### config.mk
export PLATFORM = ihp-sg13g2
export DESIGN_NAME = debounce_scheduler
export DESIGN_NICKNAME = d
export VERILOG_FILES = /design/src/rtl/debounce_scheduler.sv
export SDC_FILE = /design/constraint.sdc
export NUM_CORES = 1
export LEC_CHECK = 0
export BUFFER_PORTS_ARGS = -buffer_cell sg13g2_buf_2
export CAP_MARGIN = 20
export CELL_PAD_IN_SITES_DETAIL_PLACEMENT = 2
export CELL_PAD_IN_SITES_GLOBAL_PLACEMENT = 2
export CORE_MARGIN = 24
export CORE_UTILIZATION = 25
export CTS_CLUSTER_SIZE = 7
export DETAILED_ROUTE_END_ITERATION = 16
export GPL_ROUTABILITY_DRIVEN = 0
export PLACE_DENSITY_LB_ADDON = 0.1
export SETUP_SLACK_MARGIN = 0.4
export SYNTH_ARGS = -nofsm -noshare
export SYNTH_HDL_FRONTEND = slang
export SYNTH_SLANG_ARGS = --single-unit
### constraint.sdc
create_clock -name clk -period 1.6 [get_ports clk]
set_clock_uncertainty 0.2 [all_clocks]
set_input_delay 0.32 -clock clk [delete_from_list [all_inputs] [get_ports clk]]
set_output_delay 0.32 -clock clk [all_outputs]
set_load 0.005 [all_outputs]
### src/rtl/debounce_scheduler.sv
// rtl/debounce_scheduler.sv - shared-timer debouncer with round-robin channel scheduling
//
// Debounces N_INPUTS raw inputs with one shared stable-time counter. A round-robin
// scheduler hands the counter to one changed (pending) input at a time; the input
// commits after DEBOUNCE_CYCLES stable cycles or is dropped if it reverts.
//
// Ports:
//   clk            system clock
//   rst            asynchronous active-high reset
//   signal_in      raw asynchronous inputs [N_INPUTS]
//   signal_out     debounced levels [N_INPUTS]
//   pulse_out      one-cycle pulse on a committed 0->1 transition [N_INPUTS]
//   fall_pulse_out one-cycle pulse on a committed 1->0 transition [N_INPUTS]
//                  (present only when DEBOUNCE_SCHED_FALL_PULSE_EN is defined)
//   busy           high while the timer is granted to a channel
//   active_idx     channel holding the timer; last grant while idle
//
// Optional feature macro: DEBOUNCE_SCHED_FALL_PULSE_EN

module debounce_scheduler #(
    parameter int N_INPUTS         = 4,
    parameter int CLK_FREQ_HZ      = 12000000,
    parameter int DEBOUNCE_TIME_MS = 10
) (
    input  logic                        clk,
    input  logic                        rst,
    input  logic [N_INPUTS-1:0]         signal_in,
    output logic [N_INPUTS-1:0]         signal_out,
    output logic [N_INPUTS-1:0]         pulse_out,
`ifdef DEBOUNCE_SCHED_FALL_PULSE_EN
    output logic [N_INPUTS-1:0]         fall_pulse_out,
`endif
    output logic                        busy,
    output logic [$clog2(N_INPUTS)-1:0] active_idx
);

    localparam int DEBOUNCE_CYCLES = CLK_FREQ_HZ / 1000 * DEBOUNCE_TIME_MS;
    localparam int TW = $clog2(DEBOUNCE_CYCLES);
    localparam int IW = $clog2(N_INPUTS);
    localparam logic [TW-1:0] TC = TW'(DEBOUNCE_CYCLES - 1);

    localparam logic [0:0] IDLE  = 1'b0;
    localparam logic [0:0] COUNT = 1'b1;

    logic [N_INPUTS-1:0] sync_a;
    logic [N_INPUTS-1:0] sync_b;
    logic [N_INPUTS-1:0] pending;
    logic [0:0]          state;
    logic [TW-1:0]       timer;
    logic [IW-1:0]       rr_ptr;
    logic [IW-1:0]       grant;
    logic                grant_valid;

    // A channel needs service whenever its synchronised level differs from its committed level.
    always_comb begin
        pending = sync_b ^ signal_out;
    end

    // Round-robin search starting just after the most recent grant, wrapping modulo N_INPUTS.
    always_comb begin
        int            c;
        logic [IW-1:0] cidx;
        grant       = '0;
        grant_valid = 1'b0;
        c           = 0;
        cidx        = '0;
        for (int k = 1; k <= N_INPUTS; k++) begin
            c = int'(rr_ptr) + k;
            if (c >= N_INPUTS) begin
                c = c - N_INPUTS;
            end
            cidx = IW'(c);
            if (!grant_valid && pending[cidx]) begin
                grant       = cidx;
                grant_valid = 1'b1;
            end
        end
    end

    assign busy = (state == COUNT);

    always_ff @(posedge clk or posedge rst) begin
        if (rst) begin
            sync_a     <= '0;
            sync_b     <= '0;
            signal_out <= '0;
            pulse_out  <= '0;
`ifdef DEBOUNCE_SCHED_FALL_PULSE_EN
            fall_pulse_out <= '0;
`endif
            state      <= IDLE;
            timer      <= '0;
            rr_ptr     <= IW'(N_INPUTS - 1);
            active_idx <= '0;
        end else begin
            sync_a    <= signal_in;
            sync_b    <= sync_a;
            pulse_out <= '0;
`ifdef DEBOUNCE_SCHED_FALL_PULSE_EN
            fall_pulse_out <= '0;
`endif
            if (state == IDLE) begin
                if (grant_valid) begin
                    active_idx <= grant;
                    rr_ptr     <= grant;
                    timer      <= '0;
                    state      <= COUNT;
                end
            end else begin
                if (sync_b[active_idx] == signal_out[active_idx]) begin
                    // Input bounced back to its committed level: release the timer, no output.
                    state <= IDLE;
                end else if (timer == TC) begin
                    signal_out[active_idx] <= sync_b[active_idx];
                    pulse_out[active_idx]  <= sync_b[active_idx];
`ifdef DEBOUNCE_SCHED_FALL_PULSE_EN
                    fall_pulse_out[active_idx] <= ~sync_b[active_idx];
`endif
                    state <= IDLE;
                end else begin
                    timer <= timer + 1'b1;
                end
            end
        end
    end

endmodule

==> summary.md, run 1 <==
| Metric | Value |
|---|---|
| 1st-iter DRT viols | `110` |
| Minimum clock period | `1450 ps` |
| Worst-path clk slew | `about 40 ps` |
| Initial antenna violation count | `0` |
| Pre-antenna DRT Iters | `4` |
| Register area share after synthesis | `about 53%` |
| Final Non-Filler Cells | `290` |
| Nets | `~290` |
| Starting Density | `approximately a quarter` |
| Area contributors post-synth | `dfrbpq_1 53%, mux2_1 6.2%, nand4_1 3.4%` |
| Post-synth top area share | `a little over half` |
| Pwr/cell area | `around 590 nW/um^2` |
| Synth Net Count | `slightly below 200` |
| Tapcells | `0` |
| Worst path cell trace | `xor2_1 > buf_1 > nor4_2 > mux2_2 > buf_8 > nor3_2 > mux2_1` |
| Clk sink count | `38` |
| Crit path DAT | `~1400 ps` |
| Core Footprint | `13400 sq um` |
| Worst-Margin Slew | `between 200 and 300 ps` |
| Hold slack | `-3.36 ps` |
| Highest routed metal layer | `Metal4` |
| Max-fanout violation count | `0` |
| Slowest stage delay, CP | `around 220 ps` |
| Routed WL | `roughly 8600 um` |
| H-tree levels | `3` |
| Worst skew pair latency | `240 ps` |
| Avg WL per Cell | `around 30 um` |
| Die area | `27700 sq um` |
| Cell Rows | `30` |
| Worst relative slew slack | `89.0%` |
| Req. time, crit path | `between 1500 and 2000 ps` |
| DIE WIDTH | `167 um` |
| P&R area growth vs syn | `33.1%` |
| Diodes inserted | `0` |
| CP Max Fanout | `4` |
| TritonCTS Buffers | `9` |
| WL Metal4 | `133 um` |
| TritonCTS clock tree | `done` |
| Final Hold Vio Count | `2` |
| Setup-failing EPs final | `0` |
| Largest net degree at the start of global routing | `9` |
| RSZ-0062 raised after global routing | `yes` |
| Failing checks | `negative hold slack` |
| Leakage power figure | `567 nW` |
| Die Y | `approximately 170 um` |
| Via count | `approximately 1.7k` |
| Hold Crit Class | `flop to flop` |
| Slew Limit Fails | `0` |
| Synth area leader | `dfrbpq_1` |
| Metal3 wire length | `approximately 3700 um` |
| Synthesized flop and latch total | `38` |
| Cell Area, Synth | `between 3000 and 4000 sq um` |
| Syn Inst Count | `about 190` |
| Vias per cell | `around 6.0` |
| Setup crit start kind | `flop` |
| Avg Inst Size Synth | `~19 sq um` |
| Slowest CP cell | `dfrbpq_2` |
| # IOs | `17` |
| Setup crit end kind | `flop` |
| DP HPWL | `approximately 5600 um` |
| DR DRC count | `0` |
| Vias in the first global route | `a little under 2k` |
| Synthesis Warnings | `1` |
| Tcrit/Tclk final | `between 90% and 100%` |
| First-pass GRT wire length | `~13000 um` |
| Worst-case clock buffer depth | `2` |
| Share of cells above drive strength 1 | `33.1%` |
| WL Metal2 | `around 4700 um` |
| Count of input and output buffers | `16` |
| Synth Flop Type | `dfrbpq_1` |
| Fillcell total | `917` |
| Gr ovfl total | `0` |
| CTS Root Cell | `buf_4` |
| Worst IR Drop VDD | `about 6200 uV` |
| Max Cap Viol | `0` |
| Run status | `finished, violations left` |
| TNS Setup | `0 ps` |
| Crit path kind | `flop to flop` |
| Routed Antenna Nets | `0` |
| Fmax | `about 690 MHz` |
| Yosys cell types | `31` |
| Placed Cells | `224` |
| Global Route Usage Sum | `4.27%` |
[where the power goes]
group,internal (mW),total [mW],switching (mW)
clock,0.224,0.471,0.246
sequential,1.43,1.52,0.0896
combinational,0.406,0.787,0.381
[final timing paths]
kind                          startpoint   endpoint  slack, ps  cells past startpoint
max reg2reg                signal_out[0]   timer[3]        150                      7
min reg2reg                    sync_a[3]  sync_b[3]         -3                      0
min in group asynchronous            rst   timer[8]        150                      2
min                            sync_a[3]  sync_b[3]         -3                      0
max                        signal_out[0]   timer[3]        150                      7
max in group asynchronous            rst   timer[5]        700                      3
[cell usage in the layout, fill, tap and decap left out, drive strengths merged]
master,n
nand2b,6
o21ai,9
nor4,6
xor2,7
a22oi,2
buf,98
nor2,16
a221oi,1
and2,4
inv,15
and3,2
nand3b,2
a21oi,11
nand2,5
xnor2,4
dfrbpq,38
nand4,11
nor3,8
dlygate4sd3,6
mux2,14
and4,2
or3,2
mux4,2
a21o,2
nand3,10
nor2b,7
[per-layer routing]
metal / vias up / track usage, %
Metal5: - / 0
Metal4: 0 / 0.128
Metal3: 22 / 6.76
Metal2: 805 / 10.7
Metal1: 910 / -
[logic make-up after synthesis]
kind of cell / synth area share [%]
AO/OA/AOI/OAI: 6.92
XOR/XNOR: 4.54
AND/OR/NAND/NOR: 21.9
multiplexers: 9.50
buffers and inverters: 4.13
flip-flops: 53.0
[flip-flops by register name, indices dropped and copies added (netlist names)]
name / flops
active_idx: 2
busy: 1
pulse_out: 4
rr_ptr: 2
signal_out: 4
sync_a: 4
sync_b: 4
timer: 17
[through the flow]
step	setup WS, ps	area, sq um	util [%]	hold WS, ps	total power [mW]
after floorplan	218	3640	-	-16.4	1.93
after global placement	64.4	3860	28.7	-14.9	2.06
after detailed placement	54.9	3860	28.7	-14.5	2.07
after CTS	155	4480	33.3	1.78	2.66
after global routing	41.5	4680	34.8	3.58	2.93
final	146	4680	34.8	-3.36	2.78
[Yosys cell counts, types with 5 or more instances]
| cell type | n |
|---|---|
| a21oi_1 | 11 |
| nor4_1 | 6 |
| nand2_1 | 5 |
| mux2_1 | 12 |
| nor3_1 | 7 |
| nand3_1 | 10 |
| o21ai_1 | 9 |
| inv_1 | 12 |
| nor2b_1 | 7 |
| nand4_1 | 11 |
| nor2_1 | 15 |
| nand2b_1 | 6 |
| xor2_1 | 7 |
| dfrbpq_1 | 38 |
[critical path, delay by kind of cell, from the launching register on]
kind | cells | cell delay, ps
mux | 2 | 360
buf+inv | 2 | 230
flops | 1 | 220
xor+xnor | 1 | 190
simple gates | 2 | 140
[cell type report]
| cell class | count | area (sq um) | share of cell area [%] |
|---|---|---|---|
| Clock buffer | 11 | 145 | 3.10 |
| Clock inverter | 2 | 10.9 | 0.233 |
| Inverter | 13 | 79.8 | 1.71 |
| Multi-Input combinational cell | 133 | 1640 | 35.0 |
| Sequential cell | 38 | 1900 | 40.6 |
| Timing Repair Buffer | 93 | 904 | 19.3 |
[repair_timing]
action	CTS	global route
hold buffers	6	0
pin swaps	14	19
endpoints found under the setup margin	31	34
setup buffers	37	10
hold endpoints to repair	6	0
resized for setup	25	24
(Power assumes the default switching activity.)
==> inputs of run 2 (changes only) <==
--- a/config.mk
+++ b/config.mk
@@ -14,7 +14,7 @@
 export CTS_CLUSTER_SIZE = 7
 export DETAILED_ROUTE_END_ITERATION = 16
 export GPL_ROUTABILITY_DRIVEN = 0
-export PLACE_DENSITY_LB_ADDON = 0.1
+export PLACE_DENSITY = 0.57
 export SETUP_SLACK_MARGIN = 0.4
 export SYNTH_ARGS = -nofsm -noshare
 export SYNTH_HDL_FRONTEND = slang
==> summary.md, run 2 (synthesized netlist as in run 1, its figures left out) <==
| Metric | Value |
|---|---|
| Run status | `finished, final reports clean` |
| Nets | `306 (+4.1%)` |
| Vias in the first global route | `1925 (-0.052%)` |
| TritonCTS Buffers | `9 (unchanged)` |
| Fmax | `658 MHz (-4.4%)` |
| Worst IR Drop VDD | `6790 uV (+9.5%)` |
| Global Route Usage Sum | `4.27% (about the same)` |
| Max Cap Viol | `0 (unchanged)` |
| Worst skew pair latency | `230 ps (about the same)` |
| Vias per cell | `6.01 (+0.39%)` |
| DR DRC count | `0 (unchanged)` |
| TritonCTS clock tree | `done` |
| Tcrit/Tclk final | `95.0% (+4.1 points)` |
| Setup crit end kind | `flop` |
| Metal2 usage | `10.6% (-0.096 points)` |
| Largest Register | `timer` |
| Setup-failing EPs final | `0 (unchanged)` |
| Count of input and output buffers | `16 (unchanged)` |
| Slowest stage delay, CP | `290 ps (+70 ps)` |
| WL Metal2 | `4860 um (+3.4%)` |
| Gr ovfl total | `0 (unchanged)` |
| 1st-iter DRT viols | `119 (+8.2%)` |
| Number of flip-flops in the largest register | `17 (unchanged)` |
| Routed Antenna Nets | `0 (unchanged)` |
| Hold Crit Class | `flop to flop` |
| Starting Density | `26.1% (unchanged)` |
| CP Max Fanout | `8 (+4)` |
| Largest net degree at the start of global routing | `9 (unchanged)` |
| Metal3 Use GR | `6.92% (+0.16 points)` |
| Total power | `2.88 mW (+3.8%)` |
| Die Y | `167 um (unchanged)` |
| Diodes inserted | `0 (unchanged)` |
| Final worst setup slack | `79.4 ps (-66.2 ps)` |
| Avg WL per Cell | `30.1 um (+1.8%)` |
| Tapcells | `0 (unchanged)` |
| Grt peak-use layer | `Metal2` |
| Pwr/cell area | `589 nW/um^2 (-0.82%)` |
| Leakage power figure | `556 nW (-2.0%)` |
| Commonest non-fill, non-tap cell in the layout | `buf_1` |
| Hold Path Stages | `0 (unchanged)` |
| DIE WIDTH | `167 um (unchanged)` |
| R2R Path End | `timer[14]` |
| Setup crit start kind | `flop` |
| H-tree levels | `3 (unchanged)` |
| Slew Limit Fails | `0 (unchanged)` |
| FF-to-FF Start | `signal_out[2]` |
| Max-fanout violation count | `0 (unchanged)` |
| Slowest CP cell | `mux4_1` |
| # IOs | `17 (unchanged)` |
| Reg2reg setup slack | `80 ps (-70 ps)` |
| Crit path kind | `flop to flop` |
| Placed Cells | `223 (-0.45%)` |
| Core Footprint | `13400 sq um (unchanged)` |
| Worst-case clock buffer depth | `2 (unchanged)` |
| First-pass GRT wire length | `13300 um (+0.87%)` |
| Delay-heaviest family, CP | `multiplexers` |
| Metal4 Use GR | `0% (-0.13 points)` |
| Depth of the most critical reg-to-reg path | `5 (-2)` |
| Cell Rows | `30 (unchanged)` |
| Final Non-Filler Cells | `305 (+5.2%)` |
| WL Metal4 | `192 um (+44%)` |
| Buf/Inv on CP | `0 (-2)` |
| Pre-antenna DRT Iters | `4 (unchanged)` |
| Req. time, crit path | `1520 ps (about the same)` |
| Worst-Margin Slew | `263 ps (-11.9 ps)` |
| Most frequent cells in the layout | `60 x buf_1, 31 x buf_2, 23 x dfrbpq_1` |
| Place WS | `56.7 ps (+1.75 ps)` |
| Worst-path clk slew | `50 ps (about the same)` |
| Hold EP | `sync_b[3]` |
| Metal3 wire length | `4140 um (+10%)` |
| RSZ-0062 raised after global routing | `yes` |
| CTS Root Cell | `buf_4` |
| Via count | `1834 (+5.6%)` |
| Worst path cell trace | `xor2_1 > mux4_1 > mux2_2 > nand4_1 > mux2_1` |
| Minimum clock period | `1520 ps (+66.2 ps)` |
| P&R area growth vs syn | `39.2%` |
| Hold_sp | `sync_a[3]` |
| Routed WL | `9190 um (+7.1%)` |
| Initial antenna violation count | `0 (unchanged)` |
| Worst relative slew slack | `89.5% (+0.47 points)` |
| DP HPWL | `5420 um (-4.0%)` |
| Share of cells above drive strength 1 | `30.8% (-2.3 points)` |
| Die area | `27700 sq um (unchanged)` |
| Clk sink count | `38 (unchanged)` |
| Crit path DAT | `1440 ps (+70 ps)` |
| Final Hold Vio Count | `0 (-2)` |
-- run 2: power breakdown --
part | internal, mW | total, mW | switching, mW
Combinational | 0.448 | 0.889 | 0.441
Sequential | 1.43 | 1.50 | 0.0715
Clock | 0.245 | 0.492 | 0.247
-- run 2: per-stage QoR --
step / utilization (%) / hold WS [ps] / area (sq um) / TNS, ps
detailed placement: 28.8 / -13.0 / 3870 / 0
CTS: 34.0 / 1.95 / 4570 / 0
global route: 36.4 / 4.18 / 4890 / -28.7
global placement: 28.8 / -12.2 / 3870 / 0
finish: 36.4 / 0.594 / 4890 / 0
floorplan: - / -16.4 / 3640 / 0
-- run 2: final cells by class --
cell class	instances	area [sq um]
fill	909	8550
inverter	13	78.0
multi-input combinational	133	1650
sequential	38	1890
clock buffer	14	167
timing repair buffer	105	1100
clock inverter	2	10.9
-- run 2: how the worst max path moves through the flow --
stage	from	end	slack, ps	depth (start not counted)
final	signal_out[2]	timer[14]	80	5
after global routing	signal_out[2]	timer[13]	-20	6
after detailed placement	sync_b[3]	timer[14]	60	5
after floorplan	signal_out[2]	timer[14]	220	5
after CTS	sync_b[1]	timer[14]	180	5
after global placement	timer[2]	signal_out[2]	90	5
-- run 2: per-layer routing --
layer	vias up	share of wire, %
Metal3	27	45
Metal4	0	2.1
Metal5	-	0
Metal1	934	-
Metal2	873	53
-- run 2: timing repair --
item / 4_1_cts / 5_1_grt
resized for setup: 22 / 25
setup endpoints to repair: 32 / 35
pin swaps: 16 / 18
setup buffers: 41 / 19
hold buffers: 6 / 0
hold endpoints to repair: 6 / 0
-- run 2: worst reg2reg max path, stage delays in order, from the launching register on --
cell	delay [ps]
dfrbpq_2	220
xor2_1	230
mux4_1	290
mux2_2	190
nand4_1	120
mux2_1	160
